$ cat src/rtl/invio_rdy_ack.sv
// Sender half of a RDY/ACK channel: a small FIFO feeding a downstream enable register,
// one message outstanding at a time, released by a modulo-2 ACK toggle.
module invio_rdy_ack #(
  parameter int unsigned N     = 8,
  parameter int unsigned DEPTH = 4,
  parameter int unsigned AW    = 2
) (
  input  logic         clock,
  input  logic         reset,
  input  logic [N-1:0] in_data,
  input  logic         in_valid,
  output logic         in_ready,
  output logic [N-1:0] out_data,
  output logic         out_beta,
  output logic         rdy_out,
  input  logic         ack_in,
  output logic         err
);

  localparam int unsigned CW = AW + 1;

  typedef enum logic {
    IDLE     = 1'b0,
    WAIT_ACK = 1'b1
  } state_t;

  logic [N-1:0]  mem [DEPTH];
  logic [AW-1:0] head;
  logic [AW-1:0] tail;
  logic [CW-1:0] count;
  state_t        state;
  logic          ack_seen;

  logic push;
  logic ack_tgl;
  logic xfer;

  assign in_ready = (count != CW'(DEPTH));
  assign push     = in_valid & in_ready;
  assign ack_tgl  = ack_in ^ ack_seen;
  assign xfer     = (count != '0) &
                    ((state == IDLE) | ((state == WAIT_ACK) & ack_tgl));

  // FIFO storage; contents need no reset because the pointers do
  always_ff @(posedge clock) begin
    if (!reset && push) begin
      mem[tail] <= in_data;
    end
  end

  // Pointers, occupancy, ACK edge detect, send FSM and registered outputs
  always_ff @(posedge clock) begin
    if (reset) begin
      head     <= '0;
      tail     <= '0;
      count    <= '0;
      state    <= IDLE;
      ack_seen <= 1'b0;
      out_data <= '0;
      out_beta <= 1'b0;
      rdy_out  <= 1'b0;
      err      <= 1'b0;
    end else begin
      ack_seen <= ack_in;
      if (push) begin
        tail <= tail + AW'(1);
      end
      if (xfer) begin
        head <= head + AW'(1);
      end
      count <= count + CW'(push) - CW'(xfer);

      if (ack_tgl && (state == IDLE)) begin
        err <= 1'b1;
      end

      if (xfer) begin
        out_data <= mem[head];
        out_beta <= 1'b1;
        rdy_out  <= ~rdy_out;
        state    <= WAIT_ACK;
      end else begin
        out_beta <= 1'b0;
        if ((state == WAIT_ACK) && ack_tgl) begin
          state <= IDLE;
        end
      end
    end
  end

endmodule

$ cat config.mk
export PLATFORM = ihp-sg13g2
export DESIGN_NAME = invio_rdy_ack
export DESIGN_NICKNAME = d
export VERILOG_FILES = /design/src/rtl/invio_rdy_ack.sv
export SDC_FILE = /design/constraint.sdc
export NUM_CORES = 1
export LEC_CHECK = 0
export ABC_AREA = 0
export ABC_CLOCK_PERIOD_IN_PS = 3300
export BUFFER_PORTS_ARGS = -buffer_cell sg13g2_buf_2
export CORE_UTILIZATION = 50
export CTS_CLUSTER_DIAMETER = 50
export DETAILED_ROUTE_END_ITERATION = 10
export PLACE_DENSITY = 0.82
export RECOVER_POWER = 50
export SLEW_MARGIN = 10
export SYNTH_ARGS = -nofsm -noshare
export SYNTH_HDL_FRONTEND = slang
export SYNTH_SLANG_ARGS = --single-unit
$ cat constraint.sdc
create_clock -name clock -period 3.3 [get_ports clock]
set_input_delay 0 -clock clock [delete_from_list [all_inputs] [get_ports clock]]
set_output_delay 0 -clock clock [all_outputs]
set_load 0.01 [all_outputs]
==> metrics.txt, run 1 <==
synthesized area 4260 µm²; RSZ-0062 raised after global routing no; largest net degree at the start of global routing 9; max-fanout violation count 0; vias in the first global route 1590; slowest CP cell nor4_2; worst min-delay path class in -> reg; Die H 127.3 µm; Final Hold Fails 0; routability cong. 0.4633; Mean Syn Cell Area 23.41 µm²; routed vias/inst 5.290; Synth Register Bits 52; top cells by area, synth dfrbpq_1 60%, mux2_1 14%, mux4_1 7.2%, nand2_1 3.6%, a21oi_1 3.4%; drt drc 0; VDD IR max 1.893 mV; Top delay family on crit path simple AND/OR/NAND/NOR gates; sequential share of the synthesized area 59.80%; status complete, no violations; IO buf count 23; pwr/cell area 298.5 nW/µm²; final instance area 5102 µm²; Worst Reg-to-Reg Cells 4; Sw Ratio 17.21%; Initial Utilization 51.22%; Synth area leader dfrbpq_1; worst slew pin tran 0.6382 ns; buffer count from post-CTS setup fixing 0; initial antenna violation count 0; detailed placement HPWL 4.595 mm; 1st-iter DRT viols 78; Combinational Power Share 13.6%; # setup viols final 0; overall routing resource usage 5.799%; WL final 6.189 mm; worst hold endpoint tail[0]; flop2flop setup slack 1.86 ns; worst-path fanout max 8; clk root buf buf_4; clock period minus worst slack 1.444 ns; Worst-Skew Late Latency 0.24 ns; DRT antenna net count 0; First-pass DRT Iterations 4; Crit Path Category reg -> reg; startpoint types flip-flop; Critical Path RT 3.42 ns; worst r2r src count[0]; tapcell count 0; Final Skew 0.004851 ns; clock-pin slew on the worst setup and hold paths 0.05 ns; critical path arrival 1.56 ns; Critical Path End Type flip-flop; H-tree Lvls 3; Yosys cell types 26; Max-slew headroom 74.55%; Slew Limit Fails 0; clock sinks 52; ant diodes 0; dpl cell area 4814 µm²; deepest clock path buffer count 2; synthesis-to-layout area growth 19.76%; Reg power frac 70.8%; Post-Synthesis Cells 182; DR WL/cell 22.42 µm; Critical Path Max Stage Delay 0.53 ns; Synth Warn # 1; Psw 262.1 µW; Die W 127.3 µm; total CTS buffers 9; share of the synthesized area in the top cell type 59.80%; setup TNS 0 ns; Core Area 8317 µm²; CP Cell Sequence nor2_1, and2_1, nor4_2, mux2_1; Hold Path Cell Cnt 5; # IOs 24; hold_ws 0.09481 ns; Tot Pwr 1523 µW; hold_sp in_valid; final period utilization 43.76%; fin nets 286; number of fill cells 425; critical path buffer and inverter count 0; # rows 24; max-cap viol count 0; via count 1460; Clk pwr share 15.6%; first-pass GRT wire length 9.950 mm; CTS tree done; Pleak 0.2264 µW; Worst R2R End mem[0][4]; Pint 1261 µW; grt ovf 0; layout cell share with drive strength beyond 1 8.333%; most frequent cells in the layout 52 x dfrbpq_1, 52 x tiehi, 34 x mux2_1; full die area 16210 µm²; Fmax 692.5 MHz
[power groups by stage]
stage                     clock (µW)  sequential [µW]  combinational (µW)
after CTS                        248             1080                 213
after global placement             0             1090                 202
after detailed placement           0             1090                 205
final                            237             1080                 208
after floorplan                    0             1070                 163
after global routing             273             1090                 229
[registers in the layout, summed over array words and instances (netlist names)]
| register | cells |
|---|---|
| rdy_out | 1 |
| out_data | 8 |
| count | 3 |
| out_beta | 1 |
| mem | 32 |
| tail | 2 |
| head | 2 |
| err | 1 |
| ack_seen | 1 |
| state | 1 |
[how the worst max path moves through the flow]
stage / slack (ns) / from / end / cells past startpoint
2_1_floorplan: 2.21 / count[0] / mem[0][0] / 4
3_3_place_gp: 1.91 / count[0] / mem[0][5] / 4
3_5_place_dp: 1.86 / count[0] / mem[0][6] / 4
4_1_cts: 1.85 / count[0] / mem[0][6] / 4
5_1_grt: 1.71 / count[0] / mem[0][6] / 4
6_report: 1.86 / count[0] / mem[0][4] / 4
[through the flow]
stage	worst slack [ns]	std cells	util [%]
detailed placement	1.859	253	57.88
floorplan	2.211	233	-
CTS	1.854	276	61.67
global route	1.708	276	61.34
finish	1.856	276	61.34
global placement	1.912	253	57.88
[synthesized netlist by cell type]
cell type / count
a21oi_1: 16
a21o_1: 3
buf_2: 2
nor2_2: 1
dfrbpq_1: 52
nand2b_1: 2
and4_1: 2
tiehi: 1
or3_1: 1
xnor2_1: 4
or2_2: 2
buf_1: 7
nor2_1: 8
nand4_1: 1
inv_1: 5
nand3_1: 3
nand2_1: 21
nor4_2: 1
and3_1: 1
mux4_1: 8
a22oi_1: 1
nor2b_1: 2
and2_2: 1
nor3_1: 2
mux2_1: 34
nand3b_1: 1
[cell families after synthesis]
family,share of synthesized area (%)
flops,59.80
buf+inv,2.257
compound gates,4.556
xor+xnor,1.363
simple gates,10.22
mux,21.64
other cells,0.1704
[layout make-up]
| type | instances | area (µm²) | area share (%) |
|---|---|---|---|
| Timing Repair Buffer | 39 | 393.7 | 7.717 |
| Tie cell | 52 | 377.4 | 7.397 |
| Multi-Input combinational cell | 115 | 1604 | 31.44 |
| Clock inverter | 4 | 21.77 | 0.4267 |
| Clock buffer | 9 | 130.6 | 2.560 |
| Sequential cell | 52 | 2547 | 49.93 |
| Inverter | 5 | 27.22 | 0.5334 |
[metal layers]
layer	routed length (µm)	share of wire (%)	GRT usage [%]
Metal3	2684	43	8.841
Metal4	119	1.9	0.1182
Metal2	3384	55	14.98
Metal5	0	0	0
[tightest hold or removal path, stage by stage]
cell and delay [ns]:
buf_2 0.08, inv_1 0.05, a21oi_1 0.06, xnor2_1 0.08, nor2_1 0.03
[repair_timing]
item	4_1_cts	5_1_grt
resized for setup	0	0
hold endpoints to repair	39	0
setup endpoints to repair	0	0
hold buffers	10	0
(Power assumes the default switching activity.)
==> run 2: changes to the inputs <==
- ABC_AREA: 0 -> 1
- ABC_CLOCK_PERIOD_IN_PS: 3300 -> 1200
- PLACE_DENSITY: 0.82 -> 0.84
- clock period: 3.3 -> 1.2 ns (I/O delays scaled with it)
==> run 2 against run 1 <==
- combinational power rose to 6.7 times the previous value
- flip-flop and latch count did not move
- die area rose by 2.0%
- clock skew fell by 0.0024 ns
- critical path type unchanged
- worst hold slack got worse by 0.088 ns
- critical endpoint is now mem[2][1]
- register-to-register slack got worse by 1.8 ns
- global-route usage fell by 0.065 points
==> metrics.txt, run 2 <==
status complete, no violations; Final Hold Fails 0 (unchanged); Largest Register mem; Die W 128.6 µm (+1.0%); First-pass DRT Iterations 4 (unchanged); initial antenna violation count 0 (unchanged); Post-Synthesis Cells 270 (+48%); sequential share of the synthesized area 58.18% (-1.6 points); hold_ws 0.006729 ns (-0.08808 ns); Final Skew 0.002424 ns (-0.002427 ns); clk root buf buf_4; CTS tree done; Synth Register Bits 52 (unchanged); Max-slew headroom 91.08% (+17 points); Slew Limit Fails 0 (unchanged); GR Util Metal3 9.715% (+0.87 points); detailed placement HPWL 5.039 mm (+9.7%); pwr/cell area 1072 nW/µm² (+260%); slowest CP cell dfrbpq_1; max-cap viol count 0 (unchanged); Pleak 0.2235 µW (-1.2%); placed cells 353 (+40%); Pint 4127 µW (+230%); tapcell count 0 (unchanged); Synth top cells by count 69 x o21ai_1, 52 x dfrbpq_1, 40 x nand2_1, 34 x inv_1, 21 x a21oi_1; clock period minus worst slack 1.099 ns (-0.3453 ns); Synth Warn # 1 (unchanged); Combinational Power Share 25.1% (+12 points); synthesized area 4378 µm² (+2.8%); Initial Utilization 51.83% (+0.60 points); most used flip-flop cell after synthesis dfrbpq_1; IO buf count 23 (unchanged); Crit Path Category reg -> reg; Synth area leader dfrbpq_1; Psw 1450 µW (+450%); max FFs per register 32 (unchanged); layout cell share with drive strength beyond 1 8.556% (+0.22 points); top cells by area, synth dfrbpq_1 58%, o21ai_1 14%, nand2_1 6.6%, a21oi_1 4.4%, inv_1 4.2%; fin nets 384 (+34%); GRT busiest layer Metal2; drt drc 0 (unchanged); most frequent cell after synthesis o21ai_1; Fmax 910.1 MHz (+31%); max-fanout violation count 0 (unchanged); vias in the first global route 1902 (+20%); first-pass GRT wire length 10.47 mm (+5.2%); # setup viols final 0 (unchanged); ant diodes 0 (unchanged); deepest clock path buffer count 2 (unchanged); # IOs 24 (unchanged); VDD IR max 8.054 mV (+330%); commonest non-fill, non-tap cell in the layout o21ai_1; Core Util, Final 61.60% (+0.25 points); Mean Syn Cell Area 16.22 µm² (-31%); Tot Pwr 5578 µW (+270%); Critical Path RT 1.30 ns (-2.12 ns); clock sinks 52 (unchanged); full die area 16530 µm² (+2.0%); worst-path fanout max 8 (unchanged); final std cells w/o fill 374 (+36%); Critical Path Max Stage Delay 0.23 ns (-0.30 ns); # rows 24 (unchanged); Metal2 Usage GRT 13.65% (-1.3 points); synthesis-to-layout area growth 18.86%; overall routing resource usage 5.734% (-0.065 points); largest net degree at the start of global routing 9 (unchanged); clock-pin slew on the worst setup and hold paths 0.05 ns (about the same); Die H 128.6 µm (+1.0%); startpoint types flip-flop; grt ovf 0 (unchanged); Reg power frac 63.3% (-7.5 points); setup TNS 0 ns (unchanged); via count 1887 (+29%); Critical Path End Type flip-flop; DRT antenna net count 0 (unchanged); 1st-iter DRT viols 87 (+12%); number of fill cells 458 (+7.8%); Yosys cell types 20 (-23%); final period utilization 91.56% (+48 points); most frequent cells in the layout 69 x o21ai_1, 52 x dfrbpq_1, 52 x tiehi; Core Area 8448 µm² (+1.6%); RSZ-0062 raised after global routing no; Sw Ratio 26.00% (+8.8 points); CP Cell Sequence nor2_2, nand2_1, nand2_2, inv_2, nand3_1, buf_4, o21ai_1; total CTS buffers 9 (unchanged); Worst-Skew Late Latency 0.23 ns (about the same); H-tree Lvls 3 (unchanged); WL final 6.436 mm (+4.0%); worst min-delay path class in -> reg; share of the synthesized area in the top cell type 58.18% (-1.6 points); worst slew pin tran 0.2236 ns (-0.4145 ns); critical path arrival 1.20 ns (-0.36 ns); Clk pwr share 11.6% (-4.0 points); routability cong. 0.4543 (-1.9%); top flop regs mem: 32 flops, out_data: 8 flops, count: 3 flops; routed vias/inst 5.045 (-4.6%); DR WL/cell 17.21 µm (-23%); Metal4 GRT Util 0% (-0.12 points)
run 2: changes by cell type after synthesis, moves of 4 or more:
cell     before  now
a21oi_1      16   21
buf_1         7    3
buf_2         2    7
inv_1         5   34
mux2_1       34    0
mux4_1        8    0
nand2_1      21   40
nand2_2       0    5
nor2_1        8   14
o21ai_1       0   69
run 2: cell type report:
type | instances | area [µm²] | area share (%)
sequential | 52 | 2547 | 48.95
multi-input combinational | 166 | 1435 | 27.58
timing repair buffer | 55 | 491.7 | 9.449
tie | 52 | 377.4 | 7.252
inverter | 36 | 199.6 | 3.835
clock buffer | 9 | 130.6 | 2.510
clock inverter | 4 | 21.77 | 0.4184
run 2: cell families after synthesis:
logic type / share of synthesized area, %
AOI/OAI and AO/OA: 18.65
and+or+nand+nor: 13.22
DFF: 58.18
buffers and inverters: 8.786
xor gates and xnor gates: 0.9946
other: 0.1658
run 2: final timing paths:
check / startpoint / cells after the start / endpoint / slack, ns
min: in_data[4] / 3 / mem[0][4] / 0.007
min reg2reg: out_data[5] / 2 / out_data[5] / 0.29
max reg2reg: count[0] / 7 / mem[2][1] / 0.10
max: count[0] / 7 / mem[2][1] / 0.10
run 2: per-stage QoR:
stage	setup WS [ns]	area, µm²
6_report	0.1012	5204
2_1_floorplan	0.2518	4748
3_5_place_dp	0.08737	4966
4_1_cts	0.06907	5200
3_3_place_gp	0.1342	4966
5_1_grt	0.004886	5204
run 2: repair_timing:
item	in CTS	in global routing
setup buffers	0	2
gates resized for setup	0	0
setup endpoints to repair	0	11
hold buffers	5	1
hold endpoints to repair	8	1
run 2: power groups by stage:
stage                     clock network [µW]  logic, µW  registers (µW)
after floorplan                            0       1050            3520
after global placement                     0       1360            3540
after detailed placement                   0       1410            3570
after CTS                                671       1430            3540
after global routing                     727       1610            3590
final                                    645       1400            3530
run 2: critical path, delay by kind of cell (launching register included):
family	cells	cell delay, ns
compound gates	1	0.10
flops	1	0.23
simple gates	4	0.41
buf+inv	2	0.23
run 2: metal layers:
| metal | part of all wire, % | routed length [µm] |
|---|---|---|
| Metal4 | 1.1 | 68 |
| Metal5 | 0 | 0 |
| Metal2 | 53 | 3432 |
| Metal3 | 46 | 2935 |
